### config.mk
export PLATFORM = asap7
export DESIGN_NAME = mem_responder
export DESIGN_NICKNAME = d
export VERILOG_FILES = /design/src/rtl/mem_responder.sv
export SDC_FILE = /design/constraint.sdc
export NUM_CORES = 2
export LEC_CHECK = 0
export BUFFER_PORTS_ARGS = -buffer_cell BUFx2_ASAP7_75t_R
export CAP_MARGIN = 25
export CORE_MARGIN = 0.75
export CORE_UTILIZATION = 40
export CORNER = BC
export CTS_CLUSTER_SIZE = 14
export DETAILED_ROUTE_END_ITERATION = 10
export PLACE_DENSITY_LB_ADDON = 0.05
export SETUP_SLACK_MARGIN = 2.0
export SLEW_MARGIN = 0
export SYNTH_ARGS = -nofsm -noshare
export SYNTH_HDL_FRONTEND = slang
export SYNTH_SLANG_ARGS = --single-unit
### constraint.sdc
# times in ps, capacitances in fF
create_clock -name clk -period 330 [get_ports clk]
set_input_delay 66 -clock clk [delete_from_list [all_inputs] [get_ports clk]]
set_output_delay 66 -clock clk [all_outputs]
set_load 2 [all_outputs]
### src/rtl/mem_responder.sv
// Fixed-latency word memory responder: accepts one read/write request, answers
// with a single-cycle mem_resp after LATENCY edges, and keeps sticky error flags.
module mem_responder #(
  parameter int unsigned DEPTH_LOG2 = 8,
  parameter int unsigned LATENCY    = 3
) (
  input  logic        clk,
  input  logic        rst_n,
  input  logic        mem_read,
  input  logic        mem_write,
  input  logic [1:0]  mem_byte_enable,
  input  logic [15:0] mem_address,
  input  logic [15:0] mem_wdata,
  output logic [15:0] mem_rdata,
  output logic        mem_resp,
  output logic        addr_err,
  output logic        protocol_err
);

  localparam int unsigned DEPTH = 1 << DEPTH_LOG2;
  localparam int unsigned CNT_W = 4;
  localparam int unsigned WA_W  = 15;

  typedef enum logic [1:0] {IDLE, BUSY, RESP} state_e;

  state_e             state_q, state_d;
  logic [CNT_W-1:0]   cnt_q, cnt_d;
  logic [WA_W-1:0]    waddr_q, waddr_d;
  logic [15:0]        wdata_q, wdata_d;
  logic [1:0]         be_q, be_d;
  logic               wr_q, wr_d;
  logic               both_q, both_d;
  logic [15:0]        rdata_q, rdata_d;
  logic               resp_q, resp_d;
  logic               aerr_q, aerr_d;
  logic               perr_q, perr_d;

  logic [15:0]        mem_q [DEPTH];

  logic                  go_resp_c;
  logic                  in_range_c;
  logic [DEPTH_LOG2-1:0] widx_c;
  logic                  mem_we_c;
  logic                  unused_addr0_c;

  // Byte address bit 0 carries no information for word accesses.
  assign unused_addr0_c = mem_address[0];

  // State register
  always_ff @(posedge clk or negedge rst_n) begin
    if (!rst_n) begin
      state_q <= IDLE;
    end else begin
      state_q <= state_d;
    end
  end

  // Next-state logic
  always_comb begin
    state_d = state_q;
    case (state_q)
      IDLE: if (mem_read || mem_write) state_d = (LATENCY == 1) ? RESP : BUSY;
      BUSY: if (cnt_q == CNT_W'(1)) state_d = RESP;
      RESP: state_d = IDLE;
      default: state_d = IDLE;
    endcase
  end

  // Output / datapath next values; the *_d transaction fields describe the
  // transaction being completed so LATENCY=1 uses the inputs directly.
  always_comb begin
    cnt_d   = cnt_q;
    waddr_d = waddr_q;
    wdata_d = wdata_q;
    be_d    = be_q;
    wr_d    = wr_q;
    both_d  = both_q;
    case (state_q)
      IDLE: begin
        if (mem_read || mem_write) begin
          cnt_d   = CNT_W'(LATENCY - 1);
          waddr_d = mem_address[15:1];
          wdata_d = mem_wdata;
          be_d    = mem_byte_enable;
          wr_d    = mem_write;
          both_d  = mem_read & mem_write;
        end
      end
      BUSY:    cnt_d = cnt_q - CNT_W'(1);
      default: cnt_d = cnt_q;
    endcase

    go_resp_c  = (state_d == RESP);
    in_range_c = ((waddr_d >> DEPTH_LOG2) == '0);
    widx_c     = waddr_d[DEPTH_LOG2-1:0];
    mem_we_c   = go_resp_c & wr_d & in_range_c & rst_n;

    resp_d  = go_resp_c;
    rdata_d = rdata_q;
    if (go_resp_c && !wr_d) rdata_d = in_range_c ? mem_q[widx_c] : 16'h0000;
    aerr_d  = aerr_q | (go_resp_c & ~in_range_c);
    perr_d  = perr_q | (go_resp_c & both_d);
  end

  // Datapath registers
  always_ff @(posedge clk or negedge rst_n) begin
    if (!rst_n) begin
      cnt_q   <= '0;
      waddr_q <= '0;
      wdata_q <= '0;
      be_q    <= '0;
      wr_q    <= 1'b0;
      both_q  <= 1'b0;
      rdata_q <= '0;
      resp_q  <= 1'b0;
      aerr_q  <= 1'b0;
      perr_q  <= 1'b0;
    end else begin
      cnt_q   <= cnt_d;
      waddr_q <= waddr_d;
      wdata_q <= wdata_d;
      be_q    <= be_d;
      wr_q    <= wr_d;
      both_q  <= both_d;
      rdata_q <= rdata_d;
      resp_q  <= resp_d;
      aerr_q  <= aerr_d;
      perr_q  <= perr_d;
    end
  end

  // Storage is intentionally not reset; per-lane write on the edge entering RESP.
  always_ff @(posedge clk) begin
    if (mem_we_c) begin
      if (be_d[0]) mem_q[widx_c][7:0]  <= wdata_d[7:0];
      if (be_d[1]) mem_q[widx_c][15:8] <= wdata_d[15:8];
    end
  end

  assign mem_rdata    = rdata_q;
  assign mem_resp     = resp_q;
  assign addr_err     = aerr_q;
  assign protocol_err = perr_q;

endmodule
### asap7_excerpts/config.mk
# From asap7/config.mk (excerpt)
# A value set with ?= is a default, which the design's own settings replace.
export DONT_USE_CELLS          = *x1p*_ASAP7* *xp*_ASAP7*
export DONT_USE_CELLS          += SDF* ICG*
export MIN_ROUTING_LAYER       ?= M2
export MIN_CLK_ROUTING_LAYER   ?= M4
export MAX_ROUTING_LAYER       ?= M7
### asap7_excerpts/tech.lef
# From asap7/lef/asap7_tech_1x_201209.lef (excerpt)
LAYER M2
  TYPE ROUTING ;
  DIRECTION HORIZONTAL ;
  WIDTH 0.018 ;
  PITCH 0.045 0.036 ;
END M2
LAYER M3
  TYPE ROUTING ;
  DIRECTION VERTICAL ;
  PITCH 0.036 ;
  WIDTH 0.018 ;
END M3
LAYER M4
  TYPE ROUTING ;
  DIRECTION HORIZONTAL ;
  PITCH 0.048 ;
  WIDTH 0.024 ;
END M4
LAYER M5
  TYPE ROUTING ;
  DIRECTION VERTICAL ;
  PITCH 0.048 ;
  WIDTH 0.024 ;
END M5
LAYER M6
  TYPE ROUTING ;
  DIRECTION HORIZONTAL ;
  PITCH 0.064 ;
  WIDTH 0.032 ;
END M6
LAYER M7
  TYPE ROUTING ;
  DIRECTION VERTICAL ;
  PITCH 0.064 ;
  WIDTH 0.032 ;
  TYPE ROUTING ;
  DIRECTION VERTICAL ;
END M7
# From asap7/lef/asap7sc7p5t_28_R_1x_220121a.lef (excerpt)
SITE asap7sc7p5t
  CLASS CORE ;
  SIZE 0.054 BY 0.270 ;
END asap7sc7p5t
### asap7_excerpts/setRC.tcl
# From asap7/setRC.tcl (excerpt)
# kohm/um and fF/um, for estimates until the routed wires are extracted.
set_layer_rc -layer M2 -resistance 4.62311E-02 -capacitance 1.84542E-01
set_layer_rc -layer M3 -resistance 3.63251E-02 -capacitance 1.53955E-01
set_layer_rc -layer M4 -resistance 2.03083E-02 -capacitance 1.89434E-01
set_layer_rc -layer M5 -resistance 1.93005E-02 -capacitance 1.71593E-01
set_layer_rc -layer M6 -resistance 1.18619E-02 -capacitance 1.76146E-01
set_layer_rc -layer M7 -resistance 1.25311E-02 -capacitance 1.47030E-01
set_wire_rc -signal -resistance 3.23151E-02 -capacitance 1.73323E-01
set_wire_rc -clock -resistance 5.13971E-02 -capacitance 1.44549E-01
### asap7_excerpts/cells.lib
/* An excerpt, not the whole library; the values are those that the flow read. Cells: for some kinds
   of gate, the type with the most instances after synthesis. Some cells of the worst setup path
   after layout are included. Some of that path's arcs have their delay table, with only the index
   points near the path's slews and loads. Of an arc's conditions, only those that set its delay on
   the path are kept. The other tables are samples, cut to their first index points. All files have
   the units and conditions of the first. Other cells, attributes and tables are omitted. */
/* asap7/lib/NLDM/asap7sc7p5t_AO_RVT_FF_nldm_211120.lib.gz */
library (asap7sc7p5t_AO_RVT_FF_nldm_211120) {
  delay_model : table_lookup;
  capacitive_load_unit (1,ff);
  leakage_power_unit : "1pW";
  time_unit : "1ps";
  voltage_unit : "1V";
  nom_temperature : 0;
  nom_voltage : 0.77;
  operating_conditions (PVT_0P77V_0C) {
    process : 1;
    temperature : 0;
    voltage : 0.77;
  }
  lu_table_template (delay_template_7x7_x1) {
    variable_1 : input_net_transition;
    variable_2 : total_output_net_capacitance;
  }
  cell (AO21x1_ASAP7_75t_R) {
    area : 0.08748;
    leakage_power () {
      value : 82.0151;
    }
    pin (Y) {
      direction : output;
      function : "(A1 * A2) + (B)";
      max_capacitance : 46.08;
    }
    pin (A1) {
      direction : input;
      capacitance : 0.620008;
      rise_capacitance : 0.620008;
      fall_capacitance : 0.611597;
    }
    pin (A2) {
      direction : input;
      capacitance : 0.634173;
      rise_capacitance : 0.634173;
      fall_capacitance : 0.634001;
    }
    pin (B) {
      direction : input;
      capacitance : 0.634463;
      rise_capacitance : 0.626818;
      fall_capacitance : 0.634463;
    }
  }
  cell (AO221x1_ASAP7_75t_R) {
    area : 0.1458;
    pin (Y) {
      direction : output;
      function : "(A1 * A2) + (B1 * B2) + (C)";
      max_capacitance : 46.08;
      timing () {
        related_pin : "B1";
        timing_sense : positive_unate;
        timing_type : combinational;
        when : "(A1 * !A2 * B2 * !C)";
        cell_fall (delay_template_7x7_x1) {
          index_1 ("20, 40");
          index_2 ("0.72, 1.44");
          values ( \
            "22.983, 25.516", \
            "27.4806, 30.0588" \
          );
        }
      }
    }
    pin (A1) {
      direction : input;
      capacitance : 0.524398;
      rise_capacitance : 0.51688;
      fall_capacitance : 0.524398;
    }
    pin (A2) {
      direction : input;
      capacitance : 0.490212;
      rise_capacitance : 0.487368;
      fall_capacitance : 0.490212;
    }
    pin (B1) {
      direction : input;
      capacitance : 0.570435;
      rise_capacitance : 0.570421;
      fall_capacitance : 0.570435;
    }
    pin (B2) {
      direction : input;
      capacitance : 0.537586;
      rise_capacitance : 0.537586;
      fall_capacitance : 0.532511;
    }
    pin (C) {
      direction : input;
      capacitance : 0.534412;
      rise_capacitance : 0.526688;
      fall_capacitance : 0.534412;
    }
  }
}
/* asap7/lib/NLDM/asap7sc7p5t_INVBUF_RVT_FF_nldm_220122.lib.gz */
library (asap7sc7p5t_INVBUF_RVT_FF_nldm_211120) {
  lu_table_template (delay_template_7x7_x1) {
    variable_1 : input_net_transition;
    variable_2 : total_output_net_capacitance;
  }
  cell (BUFx12f_ASAP7_75t_R) {
    area : 0.26244;
    pin (Y) {
      direction : output;
      function : "A";
      max_capacitance : 368.64;
      timing () {
        related_pin : "A";
        timing_sense : positive_unate;
        timing_type : combinational;
        cell_rise (delay_template_7x7_x1) {
          index_1 ("5, 10, 20");
          index_2 ("11.52, 23.04, 46.08, 92.16");
          values ( \
            "13.6289, 16.8438, 22.693, 33.9706", \
            "15.1454, 18.3575, 24.2125, 35.4957", \
            "17.655, 20.8807, 26.7487, 38.0435" \
          );
        }
      }
    }
    pin (A) {
      direction : input;
      capacitance : 2.60175;
      rise_capacitance : 2.60175;
      fall_capacitance : 2.59691;
    }
  }
  cell (BUFx6f_ASAP7_75t_R) {
    area : 0.1458;
    pin (Y) {
      direction : output;
      function : "A";
      max_capacitance : 184.32;
      timing () {
        related_pin : "A";
        timing_sense : positive_unate;
        timing_type : combinational;
        cell_rise (delay_template_7x7_x1) {
          index_1 ("5, 10, 20, 40");
          index_2 ("2.88, 5.76, 11.52, 23.04");
          values ( \
            "11.1796, 12.8783, 15.8158, 21.211", \
            "12.7552, 14.4453, 17.3573, 22.7503", \
            "15.2904, 17.0001, 19.9247, 25.3504", \
            "18.7636, 20.5212, 23.5191, 28.9429" \
          );
        }
      }
    }
    pin (A) {
      direction : input;
      capacitance : 1.33316;
      rise_capacitance : 1.33316;
      fall_capacitance : 1.32962;
    }
  }
}
/* asap7/lib/NLDM/asap7sc7p5t_OA_RVT_FF_nldm_211120.lib.gz */
library (asap7sc7p5t_OA_RVT_FF_nldm_211120) {
  lu_table_template (delay_template_7x7_x1) {
    variable_1 : input_net_transition;
    variable_2 : total_output_net_capacitance;
  }
  cell (OA211x2_ASAP7_75t_R) {
    area : 0.11664;
    pin (Y) {
      direction : output;
      function : "(A1 * B * C) + (A2 * B * C)";
      max_capacitance : 92.16;
      timing () {
        related_pin : "B";
        timing_sense : positive_unate;
        timing_type : combinational;
        when : "(A1 * A2 * C)";
        cell_fall (delay_template_7x7_x1) {
          index_1 ("10, 20, 40");
          index_2 ("2.88, 5.76, 11.52");
          values ( \
            "30.0301, 34.6137, 42.2793", \
            "33.1619, 37.7473, 45.4664", \
            "40.0897, 44.6696, 52.339" \
          );
        }
      }
    }
    pin (A1) {
      direction : input;
      capacitance : 0.541166;
      rise_capacitance : 0.536639;
      fall_capacitance : 0.541166;
    }
    pin (A2) {
      direction : input;
      capacitance : 0.570419;
      rise_capacitance : 0.570067;
      fall_capacitance : 0.570419;
    }
    pin (B) {
      direction : input;
      capacitance : 0.437017;
      rise_capacitance : 0.437017;
      fall_capacitance : 0.430291;
    }
    pin (C) {
      direction : input;
      capacitance : 0.447261;
      rise_capacitance : 0.447261;
      fall_capacitance : 0.439142;
    }
  }
}
/* asap7/lib/NLDM/asap7sc7p5t_SIMPLE_RVT_FF_nldm_211120.lib.gz */
library (asap7sc7p5t_SIMPLE_RVT_FF_nldm_250407) {
  lu_table_template (delay_template_7x7) {
    variable_1 : input_net_transition;
    variable_2 : total_output_net_capacitance;
  }
  cell (AND3x1_ASAP7_75t_R) {
    area : 0.08748;
    cell_leakage_power : 64.4823;
    leakage_power () {
      value : 64.4823;
    }
    pin (Y) {
      direction : output;
      function : "(A * B * C)";
      max_capacitance : 46.08;
    }
    pin (A) {
      direction : input;
      capacitance : 0.653322;
      rise_capacitance : 0.652422;
      fall_capacitance : 0.653322;
    }
    pin (B) {
      direction : input;
      capacitance : 0.612447;
      rise_capacitance : 0.612447;
      fall_capacitance : 0.601276;
    }
    pin (C) {
      direction : input;
      capacitance : 0.645417;
      rise_capacitance : 0.645417;
      fall_capacitance : 0.633478;
    }
  }
  cell (NAND2x2_ASAP7_75t_R) {
    area : 0.1458;
    pin (Y) {
      direction : output;
      function : "(!A) + (!B)";
      max_capacitance : 92.16;
      timing () {
        related_pin : "B";
        timing_sense : negative_unate;
        timing_type : combinational;
        cell_rise (delay_template_7x7) {
          index_1 ("10, 20");
          index_2 ("1.44, 2.88, 5.76");
          values ( \
            "7.92297, 10.0419, 14.0515", \
            "10.1703, 12.9648, 17.418" \
          );
        }
      }
    }
    pin (A) {
      direction : input;
      capacitance : 2.09909;
      rise_capacitance : 2.09909;
      fall_capacitance : 2.03619;
    }
    pin (B) {
      direction : input;
      capacitance : 2.22176;
      rise_capacitance : 2.21795;
      fall_capacitance : 2.22176;
    }
  }
  cell (NOR2x1_ASAP7_75t_R) {
    area : 0.08748;
    cell_leakage_power : 45.8729;
    leakage_power () {
      value : 45.8729;
    }
    pin (Y) {
      direction : output;
      function : "(!A * !B)";
      max_capacitance : 46.08;
    }
    pin (A) {
      direction : input;
      capacitance : 1.08944;
      rise_capacitance : 1.05275;
      fall_capacitance : 1.08944;
    }
    pin (B) {
      direction : input;
      capacitance : 1.10419;
      rise_capacitance : 1.10419;
      fall_capacitance : 1.10223;
    }
  }
  cell (OR5x1_ASAP7_75t_R) {
    area : 0.11664;
    pin (Y) {
      direction : output;
      function : "(A) + (B) + (C) + (D) + (E)";
      max_capacitance : 46.08;
      timing () {
        related_pin : "B";
        timing_sense : positive_unate;
        timing_type : combinational;
        cell_fall (delay_template_7x7) {
          index_1 ("5, 10, 20");
          index_2 ("2.88, 5.76");
          values ( \
            "35.9428, 44.4365", \
            "36.8997, 45.3924", \
            "38.9584, 47.469" \
          );
        }
      }
    }
    pin (A) {
      direction : input;
      capacitance : 0.56734;
      rise_capacitance : 0.56734;
      fall_capacitance : 0.565436;
    }
    pin (B) {
      direction : input;
      capacitance : 0.522478;
      rise_capacitance : 0.511084;
      fall_capacitance : 0.522478;
    }
    pin (C) {
      direction : input;
      capacitance : 0.520474;
      rise_capacitance : 0.508527;
      fall_capacitance : 0.520474;
    }
    pin (D) {
      direction : input;
      capacitance : 0.52088;
      rise_capacitance : 0.508005;
      fall_capacitance : 0.52088;
    }
    pin (E) {
      direction : input;
      capacitance : 0.561649;
      rise_capacitance : 0.547954;
      fall_capacitance : 0.561649;
    }
  }
}
/* asap7/lib/NLDM/asap7sc7p5t_SEQ_RVT_FF_nldm_220123.lib */
library (asap7sc7p5t_SEQ_RVT_FF_nldm_220123) {
  lu_table_template (delay_template_7x7) {
    variable_1 : input_net_transition;
    variable_2 : total_output_net_capacitance;
  }
  power_lut_template (passive_power_template_7x1) {
    variable_1 : input_transition_time;
  }
  cell (DFFASRHQNx1_ASAP7_75t_R) {
    area : 0.37908;
    pin (QN) {
      direction : output;
      function : "IQN";
      max_capacitance : 46.08;
      timing () {
        related_pin : "CLK";
        timing_sense : non_unate;
        timing_type : rising_edge;
        cell_fall (delay_template_7x7) {
          index_1 ("10, 20");
          index_2 ("0.72, 1.44, 2.88, 5.76");
          values ( \
            "38.0546, 41.9779, 48.2945, 57.9249", \
            "40.8568, 44.7739, 51.0991, 60.73" \
          );
        }
      }
    }
    pin (CLK) {
      direction : input;
      capacitance : 0.503152;
      rise_capacitance : 0.503152;
      fall_capacitance : 0.502958;
    }
    pin (D) {
      direction : input;
      capacitance : 0.623429;
      rise_capacitance : 0.623429;
      fall_capacitance : 0.620511;
    }
    pin (RESETN) {
      direction : input;
      capacitance : 0.802909;
      rise_capacitance : 0.802909;
      fall_capacitance : 0.800303;
    }
    pin (SETN) {
      direction : input;
      capacitance : 1.16446;
      rise_capacitance : 1.16211;
      fall_capacitance : 1.16446;
    }
    ff (IQN,IQNN) {
      clear : "!SETN";
      clocked_on : "CLK";
      next_state : "!D";
      preset : "!RESETN";
    }
  }
  cell (DFFHQNx1_ASAP7_75t_R) {
    area : 0.2916;
    leakage_power () {
      value : 150.698;
    }
    pin (QN) {
      direction : output;
      function : "IQN";
      max_capacitance : 46.08;
    }
    pin (CLK) {
      direction : input;
      capacitance : 0.52201;
      rise_capacitance : 0.517449;
      fall_capacitance : 0.52201;
      internal_power () {
        when : "(!D * !QN)";
        fall_power (passive_power_template_7x1) {
          index_1 ("5, 10, 20");
          values ( \
            "0.729938, 0.724046, 0.718802" \
          );
        }
      }
    }
    pin (D) {
      direction : input;
      capacitance : 0.62135;
      rise_capacitance : 0.62135;
      fall_capacitance : 0.619256;
    }
    ff (IQN,IQNN) {
      clocked_on : "CLK";
      next_state : "!D";
    }
  }
}
# [After elaboration in Yosys (flattened, before gate mapping)]
# Memory sizes are Yosys's and may differ from the RTL's.
# Cells that the tools add are included.
[op_classes] addsub=1 multipliers=0 n_div=0 order_cmp=0 n_eq_ne=4 shifts=0 muxes=22 bitwise=9 n_reduce_logical=7
[op_table] cell="$mux W16" count=3
[op_table] cell="$mux W15" count=2
[op_table] cell="$logic_not A15 Y1" count=1
[op_table] cell="$mux W1" count=10
[op_table] cell="$mux W2" count=4
[op_table] cell="$pmux W4 S2" count=1
[op_table] cell="$and A1 B1 Y1" count=6
[op_table] cell="$eq A4 B1 Y1 const B" count=1
[op_table] cell="$mux W4" count=1
[op_table] cell="$pmux W2 S2" count=1
[op_table] cell="$sub A4 B1 Y4 const B" count=1
[op_table] cell="$eq A2 B1 Y1 const B" count=1
[op_table] cell="$eq A2 B2 Y1 const B" count=1
[op_table] cell="$logic_not A2 Y1" count=1
[op_table] cell="$ne A2 B2 Y1 const B" count=1
[op_table] cell="$or A1 B1 Y1" count=2
[op_table] cell="$reduce_and A2 Y1" count=1
[op_table] cell="$reduce_bool A2 Y1" count=1
[op_table] cell="$logic_and A1 B1 Y1" count=1
[op_table] cell="$logic_not A1 Y1" count=1
[op_table] cell="$logic_or A1 B1 Y1" count=1
[op_table] cell="$not A1 Y1" count=1
[totals] ff_bits=60 latchBits=0 ramBits=4096 romBits=0 input_bits=38 elab_cells=55 mem_count=1
[mem_list] name="mem_q" depth=256 word_bits=16 rd=1 rd_clocked_by_memory_dff=0 write_ports=1 line_no="38" rtl="logic [15:0] mem_q [DEPTH];"

# [Logic depth before layout (Yosys ltp)]
[depth] ltp_word=9 depth_mapped=14 mapped_depth_nobuf=10

# [Worst setup path after synthesis]
# No wires, ideal clock.
[synth_path] kind="flip-flop to flip-flop" startpoint="reg, netlist name mem_resp" endpoint="mem mem_q[85][12]" arrival_ps=332.9 t_required_ps=314.9 setup_slack_ps=-18.0 path_stages_with_launch=14 n_path_buf=4 path_cell_list="DFFASRHQNx1 -> OA211x2 -> BUFx6f -> OR2x2 -> AOI22x1 -> AND5x2 -> AND3x4 -> BUFx6f -> AND4x2 -> BUFx6f -> BUFx3 -> NAND2x1 -> NAND2x1 -> OA21x2"
[synth_lines] element="end: declaration" line_no="38"

# [Final worst setup path]
[layout_path] startpoint="reg state_q[0]" endpoint="reg rdata_q[8] (netlist: mem_rdata[8])"
[layout_via] elab_chain_cells=4 word_cells_on_any_way=13
[layout_lines] element="start: declaration" line_no="26" rtl="state_e state_q, state_d;"
[layout_lines] element="start signal: assignment" line_no="54" rtl="state_q <= state_d;"
[layout_lines] element="$logic_not A2 Y1, or another cell as far along" line_no="61, 78"
[layout_lines] element="$mux W15, or another cell as far along" line_no="78" rtl="case (state_q)"
[layout_lines] element="$mem_v2 Z256 W16, or another cell as far along"
[layout_lines] element="$mux W16 or $logic_and A1 B1 Y1 (tied branches)" line_no="100" rtl="if (go_resp_c && !wr_d) rdata_d = in_range_c ? mem_q[widx_c] : 16'h0000;"
[layout_lines] element="end signal: assignment" line_no="125" rtl="rdata_q <= rdata_d;"
[layout_lines] element="end: declaration" line_no="33" rtl="logic [15:0] rdata_q, rdata_d;"
# Parallel ways exist; a longest one is shown, timed or not.
# A chain may end at the register's enable or synchronous reset.

# [The excerpt's cells in the synthesized netlist]
[synth_cells_by_type] cell_type="DFFHQNx1" count=4096 area_um2=1194.394
[synth_cells_by_type] cell_type="AO21x1" count=3597 area_um2=314.666
[synth_cells_by_type] cell_type="NOR2x1" count=3278 area_um2=286.759
[synth_cells_by_type] cell_type="AND3x1" count=1840 area_um2=160.963
[synth_cells_by_type] cell_type="OA211x2" count=458 area_um2=53.421
[synth_cells_by_type] cell_type="AO221x1" count=178 area_um2=25.952
[synth_cells_by_type] cell_type="BUFx6f" count=129 area_um2=18.808
[synth_cells_by_type] cell_type="DFFASRHQNx1" count=59 area_um2=22.366
[synth_cells_by_type] cell_type="OR5x1" count=16 area_um2=1.866
[synth_cells_by_type] cell_type="BUFx12f" count=10 area_um2=2.624
[synth_cells_by_type] cell_type="NAND2x2" count=7 area_um2=1.021
[synth_cells_by_type] cell_type="types not in the excerpt (34)" count=7654 area_um2=785.279
[synth_cells_by_type] cell_type="all cells" count=21322 area_um2=2868.119

# [Worst setup path after layout, arc by arc]
# With extracted wires. A load is pins plus wire; the timer also models wire resistance, so a delay can differ from the table's value at that load.
[layout_path_start] kind="flip-flop to flip-flop" launch_clk_at_ps=120.0
[layout_arcs] cell_type="DFFASRHQNx1" arc="CLK -> QN" edges="rise -> fall" wire_delay_in_ps=0.0 input_transition_ps=12.2 load_cap_fF=1.97 cell_delay_ps=44.8 out_arrival_ps=164.8
[layout_arcs] cell_type="OA211x2" arc="B -> Y" edges="fall -> fall" wire_delay_in_ps=0.3 input_transition_ps=22.6 load_cap_fF=9.64 cell_delay_ps=40.7 out_arrival_ps=205.9
[layout_arcs] cell_type="BUFx6f" arc="A -> Y" edges="fall -> fall" wire_delay_in_ps=7.1 input_transition_ps=41.5 load_cap_fF=4.49 cell_delay_ps=22.0 out_arrival_ps=235.0
[layout_arcs] cell_type="OR2x6" arc="B -> Y" edges="fall -> fall" wire_delay_in_ps=0.4 input_transition_ps=8.7 load_cap_fF=5.50 cell_delay_ps=20.9 out_arrival_ps=256.3
[layout_arcs] cell_type="NAND2x2" arc="B -> Y" edges="fall -> rise" wire_delay_in_ps=0.5 input_transition_ps=10.7 load_cap_fF=2.93 cell_delay_ps=10.3 out_arrival_ps=267.1
[layout_arcs] cell_type="BUFx6f" arc="A -> Y" edges="rise -> rise" wire_delay_in_ps=0.2 input_transition_ps=18.5 load_cap_fF=9.06 cell_delay_ps=16.9 out_arrival_ps=284.1
[layout_arcs] cell_type="BUFx12f" arc="A -> Y" edges="rise -> rise" wire_delay_in_ps=2.6 input_transition_ps=16.1 load_cap_fF=19.55 cell_delay_ps=16.6 out_arrival_ps=303.4
[layout_arcs] cell_type="BUFx12f" arc="A -> Y" edges="rise -> rise" wire_delay_in_ps=3.1 input_transition_ps=19.0 load_cap_fF=50.56 cell_delay_ps=16.8 out_arrival_ps=323.3
[layout_arcs] cell_type="AO221x1" arc="B1 -> Y" edges="rise -> rise" wire_delay_in_ps=58.8 input_transition_ps=185.3 load_cap_fF=1.79 cell_delay_ps=43.4 out_arrival_ps=425.5
[layout_arcs] cell_type="OAI21x1" arc="B -> Y" edges="rise -> fall" wire_delay_in_ps=0.3 input_transition_ps=19.0 load_cap_fF=3.71 cell_delay_ps=16.4 out_arrival_ps=442.2
[layout_arcs] cell_type="AO221x1" arc="A2 -> Y" edges="fall -> fall" wire_delay_in_ps=0.8 input_transition_ps=36.7 load_cap_fF=3.17 cell_delay_ps=33.5 out_arrival_ps=476.4
[layout_arcs] cell_type="OA31x2" arc="A3 -> Y" edges="fall -> fall" wire_delay_in_ps=1.3 input_transition_ps=22.3 load_cap_fF=1.42 cell_delay_ps=20.9 out_arrival_ps=498.6
[layout_arcs] cell_type="OR5x1" arc="B -> Y" edges="fall -> fall" wire_delay_in_ps=0.3 input_transition_ps=9.8 load_cap_fF=4.43 cell_delay_ps=40.3 out_arrival_ps=539.2
[layout_arcs] cell_type="AO221x1" arc="B1 -> Y" edges="fall -> fall" wire_delay_in_ps=2.7 input_transition_ps=34.1 load_cap_fF=0.70 cell_delay_ps=26.1 out_arrival_ps=568.0
[layout_capture] arrival_ps=568.0 t_required_ps=437.3 setup_slack_ps=-130.7

==> metrics <==
status complete, but fails checks; violated checks setup timing; I/O pin total 57; routability cong. 0.586; non-filler cells, final 22700; Core ar. 7150 µm²; Finished Cell Area 3130 µm²; max_cap viols 0; antenna-violating nets left 0; Max Freq 2.17 GHz; total wire length 83.4 mm; Seq/Total Area, Yosys 0.424; critical path fanouts, max 57; Int Power 0.0452 W; part of the power in registers 0.264; Critical Path End Type register; synth unique cells 45; Seq cells post-synth 4155; RSZ-0062 raised after global routing true; CTS sink cnt 4155; final net count 21600; Die W 86.2 µm; GR Util All Layers 0.127; CP most frequent cell AO221x1; post-route setup slack -131 ps; Port Buf Inserts 55; share of cells above drive strength 1 0.246; vias in the first global route 167000; worst path cell trace OA211x2 -> BUFx6f -> OR2x6 -> NAND2x2 -> BUFx6f -> BUFx12f -> BUFx12f -> AO221x1 -> OAI21x1 -> AO221x1 -> OA31x2 -> OR5x1 -> AO221x1; slew margin rel. 0.419; Crit path depth 13; Clock Path Buffers 4; Area growth syn-to-layout 9.29%; Synth top area share 0.416; Cells after Synth 21300; leading area contributor after synthesis DFFHQNx1; Seq. cell area 1220 µm²; top-count cell post-synth DFFHQNx1; HP Class in -> reg; Core Rows 313; post-layout min period 461 ps; Placed Area 2930 µm²; TritonCTS clock tree built; crit-path max cell delay 45 ps; Initial Util 0.401; combinational share of power 0.444; Multi-input gate area 1460 µm²; first-pass GRT wire length 115 mm; Placed Cells 22000; vias per inst 8.78; Clock Latency Late Sink 125 ps; H-tree level count 5; final hold vios 0; flop-to-flop setup slack -131 ps; total number of yosys warnings 1; clock network fraction of total power 0.292; VDD IR-drop max 9.19 mV; Slew @ Worst Pin 186 ps; Final setup viols 4112; total CTS buffers 335; family with the most delay on the worst path compound AO/OA/AOI/OAI gates; die extent in y 86.2 µm; FILL cells 34200; Root Buffer BUFx16f; die area 7430 µm²; Final Cycle Share 1.40; Residual DRC 0; final slew viol count 0; skew final 18.4 ps; Post-synth top cells DFFHQNx1, AO21x1, NOR2x1; hpwl dp 56.7 mm; total power 0.0724 W; Reg2Reg Depth 13; sw power 0.0272 W; ANT cells 0; CP max-delay cell DFFASRHQNx1; leakage 2130 nW; fraction of registers with async set/reset 0.0142; Crit path required time 437 ps; grt total ovfl 0; CTS clk-pin slew, worst paths 12 ps; via count 199000; worst slack, placed -141 ps; Post-synth top flop DFFHQNx1; Mapped Avg Cell Area 0.135 µm²; Routed WL per cell 3.67 µm; 1st-pass router iterations 5; crit path launch type register; Sw Share 0.376; synthesized area 2870 µm²; Worst Path Buf+Inv 4; crit path DAT 568 ps; largest cells by area after synthesis DFFHQNx1, AO21x1, NOR2x1, AOI211x1, AND3x1; path type of the worst setup path reg -> reg; Min-Delay Path Depth 6; Power Dens Cells 23100 nW/µm²; largest net degree at the start of global routing 58; initial DRC count 4873
==> cell usage in the layout, fill, tap and decap left out, types with 10 or more instances in the layout <==
| cell | count |
|---|---|
| OA22x2 | 64 |
| BUFx3 | 904 |
| OR4x1 | 32 |
| DFFASRHQNx1 | 59 |
| AND3x1 | 1820 |
| OR2x2 | 38 |
| AO21x1 | 3595 |
| BUFx4f | 49 |
| AO221x1 | 174 |
| NOR2x1 | 3277 |
| AO32x1 | 17 |
| TIEHIx1 | 59 |
| OR5x1 | 15 |
| OAI21x1 | 72 |
| AND4x1 | 15 |
| AND3x2 | 15 |
| OA211x2 | 458 |
| BUFx16f | 38 |
| BUFx24 | 313 |
| AND2x6 | 36 |
| INVx1 | 666 |
| AND4x2 | 21 |
| AO31x2 | 15 |
| INVx8 | 10 |
| BUFx12f | 104 |
| AND2x2 | 263 |
| BUFx6f | 745 |
| NAND2x2 | 159 |
| DFFHQNx1 | 4096 |
| OA33x2 | 448 |
| NAND2x1 | 1228 |
| OA21x2 | 979 |
| AOI211x1 | 1080 |
| AO21x2 | 102 |
| AOI21x1 | 66 |
| AND2x4 | 244 |
| OAI22x1 | 32 |
| BUFx2 | 217 |
| OA31x2 | 32 |
==> flip-flops by register name (all words and copies together) (netlist names) <==
| register | cells |
|---|---|
| waddr_q | 15 |
| addr_err | 1 |
| wr_q | 1 |
| state_q | 1 |
| wdata_q | 16 |
| mem_resp | 1 |
| cnt_q | 4 |
| mem_rdata | 16 |
| both_q | 1 |
| mem_q | 4096 |
| protocol_err | 1 |
| be_q | 2 |
==> worst reg2reg max path, stage by stage (launching register included) <==
cell         delay [ps]
DFFASRHQNx1          45
OA211x2              41
BUFx6f               29
OR2x6                21
NAND2x2              11
BUFx6f               17
BUFx12f              19
BUFx12f              20
AO221x1             102
OAI21x1              17
AO221x1              34
OA31x2               22
OR5x1                41
AO221x1              29
==> timing repair <==
| item | 4_1_cts | 5_1_grt |
|---|---|---|
| endpoints found under the setup margin | 4123 | 4112 |
| gates cloned | 20 | 24 |
| endpoints found under the hold margin | 738 | 0 |
| hold buffers | 144 | 0 |
| setup buffers | 47 | 86 |
| pin swaps | 80 | 71 |
| resized for setup | 254 | 190 |
==> path summary, 6_finish.rpt <==
kind	start	end
max in group asynchronous	rst_n	mem_rdata[2]$_DFFE_PN0P_
worst max register to register	state_q[0]$_DFF_PN0_	mem_rdata[8]$_DFFE_PN0P_
worst max-delay path	state_q[0]$_DFF_PN0_	mem_rdata[8]$_DFFE_PN0P_
worst min-delay path	mem_wdata[4]	wdata_q[4]$_DFF_PN0_
min in group asynchronous	rst_n	waddr_q[7]$_DFF_PN0_
worst min register to register	mem_q[118][15]$_DFFE_PP_	mem_q[118][15]$_DFFE_PP_
==> power groups by stage <==
stage	logic (W)	clock network, W	registers [W]
floorplan	0.0210	0	0.0197
global placement	0.0304	0	0.0197
detailed placement	0.0303	0	0.0197
CTS	0.0315	0.0213	0.0191
global route	0.0333	0.0219	0.0191
finish	0.0322	0.0211	0.0191
==> layout make-up <==
cell class	instances	share of cell area
Tap cell	1098	0.0102
Tie cell	59	0.000823
Clock inverter	19	0.00160
Inverter	671	0.00946
Clock buffer	361	0.0470
Timing Repair Buffer	2029	0.0770
Sequential cell	4155	0.388
Multi-Input combinational cell	14300	0.466
==> per-stage QoR <==
| stage | utilization | setup TNS, ps | hold slack [ps] |
|---|---|---|---|
| 6_report | 0.438 | -308678 | 33.4 |
| 2_1_floorplan | - | -14218 | 35.1 |
| 4_1_cts | 0.435 | -263051 | 0.0187 |
| 3_3_place_gp | 0.410 | -440812 | 37.7 |
| 3_5_place_dp | 0.410 | -429663 | 38.1 |
| 5_1_grt | 0.438 | -339783 | 20.5 |
==> routing by layer <==
metal | up-vias | part of all wire | wire (µm) | track usage
M1 | 74200 | - | - | -
M2 | 116000 | 0.44 | 36300 | 0.323
M3 | 8911 | 0.48 | 39600 | 0.255
M4 | 810 | 0.069 | 5750 | 0.0238
M5 | 16 | 0.019 | 1590 | 0.0171
M6 | 2 | 0.00083 | 69 | 0.000951
M7 | - | 0.000012 | 1 | 0
==> kinds of logic after synthesis <==
kind of cell | after synthesis | share of synthesized area
other | 1 | 0.0000153
buffers and inverters | 2845 | 0.0719
AO/OA/AOI/OAI | 7141 | 0.279
AND/OR/NAND/NOR | 7179 | 0.224
XOR/XNOR | 1 | 0.0000559
flip-flops | 4155 | 0.424
(Power assumes the default switching activity.)
